===== src/rtl/bus_transfer_sequencer_pkg.sv =====
// Shared definitions for the bus transfer sequencer: FSM state encoding and
// default geometry of the register bus.
package bus_transfer_sequencer_pkg;

  localparam int NUM_REGS_DEF = 8;
  localparam int DATA_W_DEF   = 16;

  typedef enum logic [1:0] {
    ST_IDLE,
    ST_DRIVE,
    ST_LATCH,
    ST_RELEASE
  } xfer_state_t;

endpackage


===== src/rtl/bus_transfer_sequencer_fifo.sv =====
// Two-entry request FIFO with a combinational head. The owner must only push
// when not full (or when popping in the same cycle) and only pop when non-empty.
module xfer_req_fifo #(
  parameter int WIDTH = 8
) (
  input  logic             register_clock,
  input  logic             register_reset,
  input  logic             push,
  input  logic [WIDTH-1:0] push_data,
  input  logic             pop,
  output logic [WIDTH-1:0] head_data,
  output logic             empty,
  output logic             full
);

  logic [WIDTH-1:0] mem_reg [2];
  logic             wr_ptr_reg;
  logic             rd_ptr_reg;
  logic [1:0]       count_reg;

  // Storage carries no reset so it maps onto plain memory cells.
  always_ff @(posedge register_clock) begin
    if (push) begin
      mem_reg[wr_ptr_reg] <= push_data;
    end
  end

  always_ff @(posedge register_clock) begin
    if (!register_reset) begin
      wr_ptr_reg <= 1'b0;
      rd_ptr_reg <= 1'b0;
      count_reg  <= 2'd0;
    end else begin
      if (push) wr_ptr_reg <= ~wr_ptr_reg;
      if (pop)  rd_ptr_reg <= ~rd_ptr_reg;
      case ({push, pop})
        2'b10:   count_reg <= count_reg + 2'd1;
        2'b01:   count_reg <= count_reg - 2'd1;
        default: count_reg <= count_reg;
      endcase
    end
  end

  assign head_data = mem_reg[rd_ptr_reg];
  assign empty     = (count_reg == 2'd0);
  assign full      = (count_reg == 2'd2);

endmodule


===== src/rtl/bus_transfer_sequencer.sv =====
// Sequences register-to-register and immediate-to-register moves over a shared
// bus: drive the source, latch into the destination, release, one per 4 cycles.
module bus_transfer_sequencer
  import bus_transfer_sequencer_pkg::*;
#(
  parameter int NUM_REGS = NUM_REGS_DEF,
  parameter int DATA_W   = DATA_W_DEF
) (
  input  logic                        register_clock,
  input  logic                        register_reset,
  input  logic                        req_valid,
  output logic                        req_ready,
  input  logic [$clog2(NUM_REGS)-1:0] req_src,
  input  logic [$clog2(NUM_REGS)-1:0] req_dst,
  input  logic                        req_imm_sel,
  input  logic [DATA_W-1:0]           req_imm,
  output logic [NUM_REGS-1:0]         bus_out_en,
  output logic [NUM_REGS-1:0]         bus_in_en,
  output logic [DATA_W-1:0]           bus_imm_out,
  output logic                        bus_imm_out_en,
  output logic                        done,
  output logic                        err,
  output logic                        busy
);

  localparam int IDX_W   = $clog2(NUM_REGS);
  localparam int ENTRY_W = 2 * IDX_W + 1 + DATA_W;
  localparam logic [IDX_W:0] NUM_REGS_W = NUM_REGS[IDX_W:0];

  xfer_state_t         state_reg;
  logic [NUM_REGS-1:0] bus_out_en_reg;
  logic [NUM_REGS-1:0] bus_in_en_reg;
  logic [NUM_REGS-1:0] dst_onehot_reg;
  logic [DATA_W-1:0]   imm_out_reg;
  logic                imm_en_reg;
  logic                done_reg;
  logic                err_reg;

  logic                fifo_push;
  logic                fifo_pop;
  logic                fifo_empty;
  logic                fifo_full;
  logic [ENTRY_W-1:0]  head;
  logic                head_imm_sel;
  logic [IDX_W-1:0]    head_src;
  logic [IDX_W-1:0]    head_dst;
  logic [DATA_W-1:0]   head_imm;
  logic                head_legal;
  logic [NUM_REGS-1:0] src_onehot;
  logic [NUM_REGS-1:0] dst_onehot;

  // A pop frees a slot in the same cycle, so a full queue still accepts then.
  assign fifo_pop  = (state_reg == ST_IDLE) && !fifo_empty;
  assign req_ready = register_reset && (!fifo_full || fifo_pop);
  assign fifo_push = req_valid && req_ready;

  xfer_req_fifo #(
    .WIDTH(ENTRY_W)
  ) u_fifo (
    .register_clock(register_clock),
    .register_reset(register_reset),
    .push          (fifo_push),
    .push_data     ({req_imm_sel, req_src, req_dst, req_imm}),
    .pop           (fifo_pop),
    .head_data     (head),
    .empty         (fifo_empty),
    .full          (fifo_full)
  );

  assign head_imm_sel = head[ENTRY_W-1];
  assign head_src     = head[ENTRY_W-2 -: IDX_W];
  assign head_dst     = head[DATA_W +: IDX_W];
  assign head_imm     = head[DATA_W-1:0];

  // Immediate moves ignore src; register moves need two distinct in-range indices.
  assign head_legal = ({1'b0, head_dst} < NUM_REGS_W) &&
                      (head_imm_sel ||
                       (({1'b0, head_src} < NUM_REGS_W) && (head_src != head_dst)));

  for (genvar gi = 0; gi < NUM_REGS; gi++) begin : g_decode
    localparam logic [IDX_W-1:0] IDX = IDX_W'(gi);
    assign src_onehot[gi] = (head_src == IDX);
    assign dst_onehot[gi] = (head_dst == IDX);
  end

  always_ff @(posedge register_clock) begin
    if (!register_reset) begin
      state_reg      <= ST_IDLE;
      bus_out_en_reg <= '0;
      bus_in_en_reg  <= '0;
      dst_onehot_reg <= '0;
      imm_out_reg    <= '0;
      imm_en_reg     <= 1'b0;
      done_reg       <= 1'b0;
      err_reg        <= 1'b0;
    end else begin
      done_reg <= 1'b0;
      err_reg  <= 1'b0;
      case (state_reg)
        ST_IDLE: begin
          if (fifo_pop) begin
            if (head_legal) begin
              state_reg      <= ST_DRIVE;
              dst_onehot_reg <= dst_onehot;
              if (head_imm_sel) begin
                imm_en_reg  <= 1'b1;
                imm_out_reg <= head_imm;
              end else begin
                bus_out_en_reg <= src_onehot;
              end
            end else begin
              err_reg <= 1'b1;
            end
          end
        end
        ST_DRIVE: begin
          state_reg     <= ST_LATCH;
          bus_in_en_reg <= dst_onehot_reg;
        end
        ST_LATCH: begin
          state_reg      <= ST_RELEASE;
          bus_out_en_reg <= '0;
          bus_in_en_reg  <= '0;
          imm_en_reg     <= 1'b0;
          imm_out_reg    <= '0;
          done_reg       <= 1'b1;
        end
        ST_RELEASE: begin
          state_reg <= ST_IDLE;
        end
        default: begin
          state_reg <= ST_IDLE;
        end
      endcase
    end
  end

  assign bus_out_en     = bus_out_en_reg;
  assign bus_in_en      = bus_in_en_reg;
  assign bus_imm_out    = imm_out_reg;
  assign bus_imm_out_en = imm_en_reg;
  assign done           = done_reg;
  assign err            = err_reg;
  assign busy           = (state_reg != ST_IDLE) || !fifo_empty;

endmodule

===== config.mk =====
export PLATFORM = ihp-sg13g2
export DESIGN_NAME = bus_transfer_sequencer
export DESIGN_NICKNAME = d
export VERILOG_FILES = /design/src/rtl/bus_transfer_sequencer_pkg.sv /design/src/rtl/bus_transfer_sequencer_fifo.sv /design/src/rtl/bus_transfer_sequencer.sv
export SDC_FILE = /design/constraint.sdc
export NUM_CORES = 1
export LEC_CHECK = 0
export ABC_AREA = 1
export BUFFER_PORTS_ARGS = -buffer_cell sg13g2_buf_1
export CAP_MARGIN = 5
export CORE_MARGIN = 35
export CORE_UTILIZATION = 47
export CTS_CLUSTER_SIZE = 4
export DETAILED_ROUTE_END_ITERATION = 8
export PLACE_DENSITY = 0.69
export SKIP_CTS_REPAIR_TIMING = 1
export SYNTH_ARGS = -nofsm -noshare
export SYNTH_HDL_FRONTEND = slang
export SYNTH_HIERARCHICAL = 1
export SYNTH_SLANG_ARGS = --single-unit

===== constraint.sdc =====
create_clock -name register_clock -period 1.8 [get_ports register_clock]
set_input_delay 0.18 -clock register_clock [delete_from_list [all_inputs] [get_ports register_clock]]
set_output_delay 0.18 -clock register_clock [all_outputs]
set_load 0.005 [all_outputs]

---- Word-level counts from Yosys, hierarchy flattened ----
Memory sizes are Yosys's and may differ from the RTL's. A register that Yosys moved wholly into a read port is not among the register bits.
Index checks and enable logic that the tools add are counted.
operators by class
  $add $sub $neg .......................... 2
  equal/unequal tests ..................... 25
  mux-type cells .......................... 23
  bitwise gates (word level) .............. 2
  reduce and logical (&&, ||, !) cells .... 21
operator list
  cell                                                 number
  2-to-1 mux 16 bit                                    3
  case mux 16 bit (2 select lines)                     1
  case mux 8 bit (2 select lines)                      2
  equality test 3 bit, second input constant           8
  2-to-1 mux 8 bit                                     3
  equality test 3 x 2 -> 1 bit, second input constant  4
  2-to-1 mux 1 bit                                     9
  equality test 2 bit, second input constant           4
  inequality test 2 bit, second input constant         4
  case mux 2 bit (4 select lines)                      1
  AND reduction 4 bit                                  2
  nonzero test 2 bit                                   4
  equality test 3 x 1 -> 1 bit, second input constant  2
  logical NOT 3 bit                                    2
  AND reduction 3 bit                                  2
  equality test 2 x 1 -> 1 bit, second input constant  2
  logical NOT 2 bit                                    2
  2-to-1 mux 2 bit                                     2
  case mux 2 bit (2 select lines)                      1
  logical AND 1 bit                                    3
  logical OR 1 bit                                     3
  inequality test 3 bit                                1
  adder 2 x 1 -> 2 bit, second input constant          1
  logical NOT 1 bit                                    2
  4 further kinds                                      5
storage, ports and cells
  bits in registers ....................... 49
  memory bits (writable) .................. 46
  input bits .............................. 26
  output and inout bits ................... 37
  word-level logic and storage cells ...... 85
  memories ................................ 1
memory list
  memory          depth  width  read ports  clocked after memory_dff  write ports  line                               text
  u_fifo.mem_reg  2      23     1           1                         1            bus_transfer_sequencer_fifo.sv:16  logic [WIDTH-1:0] mem_reg [2];

---- Longest topological paths before layout ----
  depth in word-level cells ............... 8
  gate-level depth with buffers ........... 12
  gate-level depth less buffers ........... 11

---- Cells and area by module ----
Netlist, hierarchy kept.
modules (own cells, without submodules)
  module                  instances  cells each  area an instance (um2)  seq. area each (um2)
  xfer_req_fifo           1          228         4267.5                  2498.4
  bus_transfer_sequencer  1          211         3742.2                  2204.5

---- Worst setup path before layout ----
Ideal clock, no wire load.
  path kind ............................... reg-to-reg
  start point ............................. reg with a tool-made name
  end point ............................... reg dst_onehot_reg[0]
  setup time .............................. 121 ps
  data arrival time ....................... 1149 ps
  required time ........................... 1679 ps
  slack ................................... 530 ps
  cell stages (with the launch flop) ...... 13
  buffers on the path ..................... 3
  period minus slack after synthesis ...... 1270 ps
  cell sequence ........................... dfrbpq_1 > buf_2 > buf_8 > mux2_1 > nand2_1 > nand2b_1 > nor2_1 > nand2_2 > nand2_2 > inv_4 > buf_8 > nor2_1 > nor3_2
RTL lines
  what                    line                           text
  end signal: assignment  bus_transfer_sequencer.sv:104  dst_onehot_reg <= dst_onehot;
  end: declaration        bus_transfer_sequencer.sv:33   logic [NUM_REGS-1:0] dst_onehot_reg;

==> impl_metrics.csv <==
group,metric,value,unit
clocking,tritoncts,"built",
placement,dp_hpwl,11.5,mm
yosys,synth-seq-cells,96,
timing,fin_hold_ws,0.0318,ns
layout,design_area,9400,um^2
die,start_util,49.4,%
clocking,clock_sinks,96,
route,vias,3280,
min_path,hp-start,"req_src[1]",
job,drv_cap,0,
route,via_per_inst,5.25,
yosys,ys_types,26,
route,drt-initial-drc-count,122,
clocking,numCtsBuffers,17,
status,violations,"fanout limit",
global_route,antenna_found_initial,0,
clocking,htreeDepth,4,
global_route,grt_max_degree,17,
global_route,grt_use_total,4.89,%
layout,layout_commonest_cell,"buf_1",
yosys,yosysTopAreaCellShare,58.7,%
power,vdd.ir_drop.worst,0.00593,V
yosys,synth.area.top_cells,"dfrbpq_1 (59%), o21ai_1 (5.9%), nand2_1 (5.3%)",
clocking,root_buffer,"buf_4",
yosys,ys_warn_count,4,
worst_setup_path,regToRegEndpoint,"dst_onehot_reg[5]",
die,fp-row-count,33,
placement,io_buffers,62,
global_route,grt_pass1_vias,3575,
die,die_area,40200,um^2
timing,final-setup-viol-count,0,
power,power.density,731,nW/um^2
route,drc,0,
route,drt-pass1-iter-count,4,
min_path,min_path_type,"input port to flip-flop",
layout,drive_above_1_share,5.92,%
timing,tns,0,ns
timing,slew-limit-headroom,87.2,%
global_route,use_metal3,8.04,%
layout,areaGrowthSynthToFinish,17.4,%
route,wl,14.1,mm
route,routedWlPerCell,22.5,um
global_route,overflow,0,
worst_setup_path,worstPathArrival,1.72,ns
die,coreArea,16200,um^2
worst_setup_path,required,2.01,ns
status,status,"complete, but fails checks",
global_route,busiest_layer,"Metal2",
yosys,syn_inst,439,
clocking,clk_pin_slew_worst_paths,0.03,ns
timing,skew,0.00259,ns
layout,nets,653,
yosys,syn_area_per_cell,18.2,um^2
timing,fmaxAchievable,664,MHz
yosys,yosysTopAreaCell,"dfrbpq_1",
min_path,hold_end,"u_fifo/mem_reg[0][20]",
route,ant_nets,0,
timing,worst_pin_slew,0.321,ns
worst_setup_path,critPathKind,"flip-flop to flip-flop",
power,leakagePower,0.460,uW
die,tap_cells,0,
layout,diodes,0,
global_route,grt_use_metal4,0,%
worst_setup_path,critPathCaptureType,"flip-flop",
worst_setup_path,ff2ff_path_depth,10,
layout,fillCellCount,912,
timing,drv_slew,0,
placement,finalWeightedCongestion,0.504,
die,die_x,201,um
min_path,min_path_cells,3,
timing,final.period_utilization,83.7,%
yosys,synthesis.area,8010,um^2
worst_setup_path,crit_fanout,8,
timing,rsz0062_at_grt,"false",
die,ios,63,
timing,fanout_violations,1,
layout,finish.utilization,58.0,%
layout,fin_cells,625,
worst_setup_path,rrSetupSlack,0.29,ns
timing,final-hold-violation-count,0,
clocking,clockBufferDepth,2,
layout,final_cell_mix,"buf_1 (97), dfrbpq_1 (96), tiehi (96), nand2_1 (59), o21ai_1 (52)",
placement,post-place-cells,608,
timing,min_period,1.51,ns
global_route,grtUsagemetal2,11.9,%
layout,largest_reg_flops,46,
placement,placed_area,9010,um^2
global_route,grt_pass1_wl,22.5,mm
yosys,yosysSeqAreaShare,58.7,%
clocking,clock_latency,0.33,ns
die,fp.dieH,201,um
worst_setup_path,setup.worst_path.start_class,"flip-flop",
[worst max-delay path: stages (launching register included)]
cell	delay, ns
dfrbpq_1	0.25
buf_8	0.13
mux2_1	0.24
nand2_1	0.07
nand2b_1	0.06
nor2_1	0.09
nand2_2	0.08
nand2_2	0.07
buf_1	0.15
buf_1	0.16
a21oi_1	0.09
[final cells by class]
type | count | area (um^2) | area share (%)
Tie cell | 96 | 697 | 7.41
Timing Repair Buffer | 99 | 737 | 7.83
Sequential cell | 96 | 4700 | 50.0
Multi-Input combinational cell | 273 | 2620 | 27.8
Clock buffer | 17 | 392 | 4.17
Inverter | 44 | 259 | 2.76
[stage by stage]
stage | total power [uW] | setup slack, ns
after floorplan | 5400 | 0.530
after global placement | 5680 | 0.350
after detailed placement | 5740 | 0.302
after CTS | 6920 | 0.300
after global routing | 7250 | 0.162
final | 6870 | 0.293
[worst max-delay path by stage]
stage	from	to	slack (ns)	cells past startpoint
floorplan	flip-flop	dst_onehot_reg[0]	0.53	12
global placement	u_fifo/count_reg[0]	u_fifo/mem_reg[1][15]	0.35	9
detailed placement	flip-flop	dst_onehot_reg[5]	0.30	10
CTS	flip-flop	dst_onehot_reg[5]	0.30	10
global route	u_fifo/count_reg[0]	u_fifo/mem_reg[1][21]	0.16	9
finish	flip-flop	dst_onehot_reg[5]	0.29	10
[cells in the mapped netlist]
master,instances
buf_2,5
nand2_1,59
nor3_2,2
and2_1,2
nand2_2,5
tiehi,2
inv_2,2
o21ai_1,52
nand2b_2,1
buf_8,13
nor2b_1,4
inv_1,39
a22oi_1,24
xnor2_1,1
dfrbpq_1,96
nand2b_1,1
buf_4,3
xor2_1,3
nor2_2,5
a21oi_1,20
nor3_1,16
nor2_1,36
nand3_1,19
buf_1,3
inv_4,3
mux2_1,23
[layer usage]
metal | wire length (um) | vias to the layer above
Metal5 | 3 | -
Metal4 | 140 | 2
Metal3 | 6240 | 27
Metal2 | 7690 | 1433
Metal1 | - | 1818
[kinds of logic (layout without fill, tap and decap cells)]
kind of cell,count (synthesis),after routing,share of synthesized area [%]
compound gates,96,96,11.4
buf+inv,68,160,8.45
simple gates,150,150,15.3
xor+xnor,4,4,0.725
flops,96,96,58.7
mux,23,23,5.21
other cells,2,96,0.181
[report_power, final]
group          internal [uW]  total [uW]  switching (uW)
Clock                    670        1170             501
Combinational            679        1680             997
Sequential              3800        4020             223
Power figures use the tool's default switching activity.
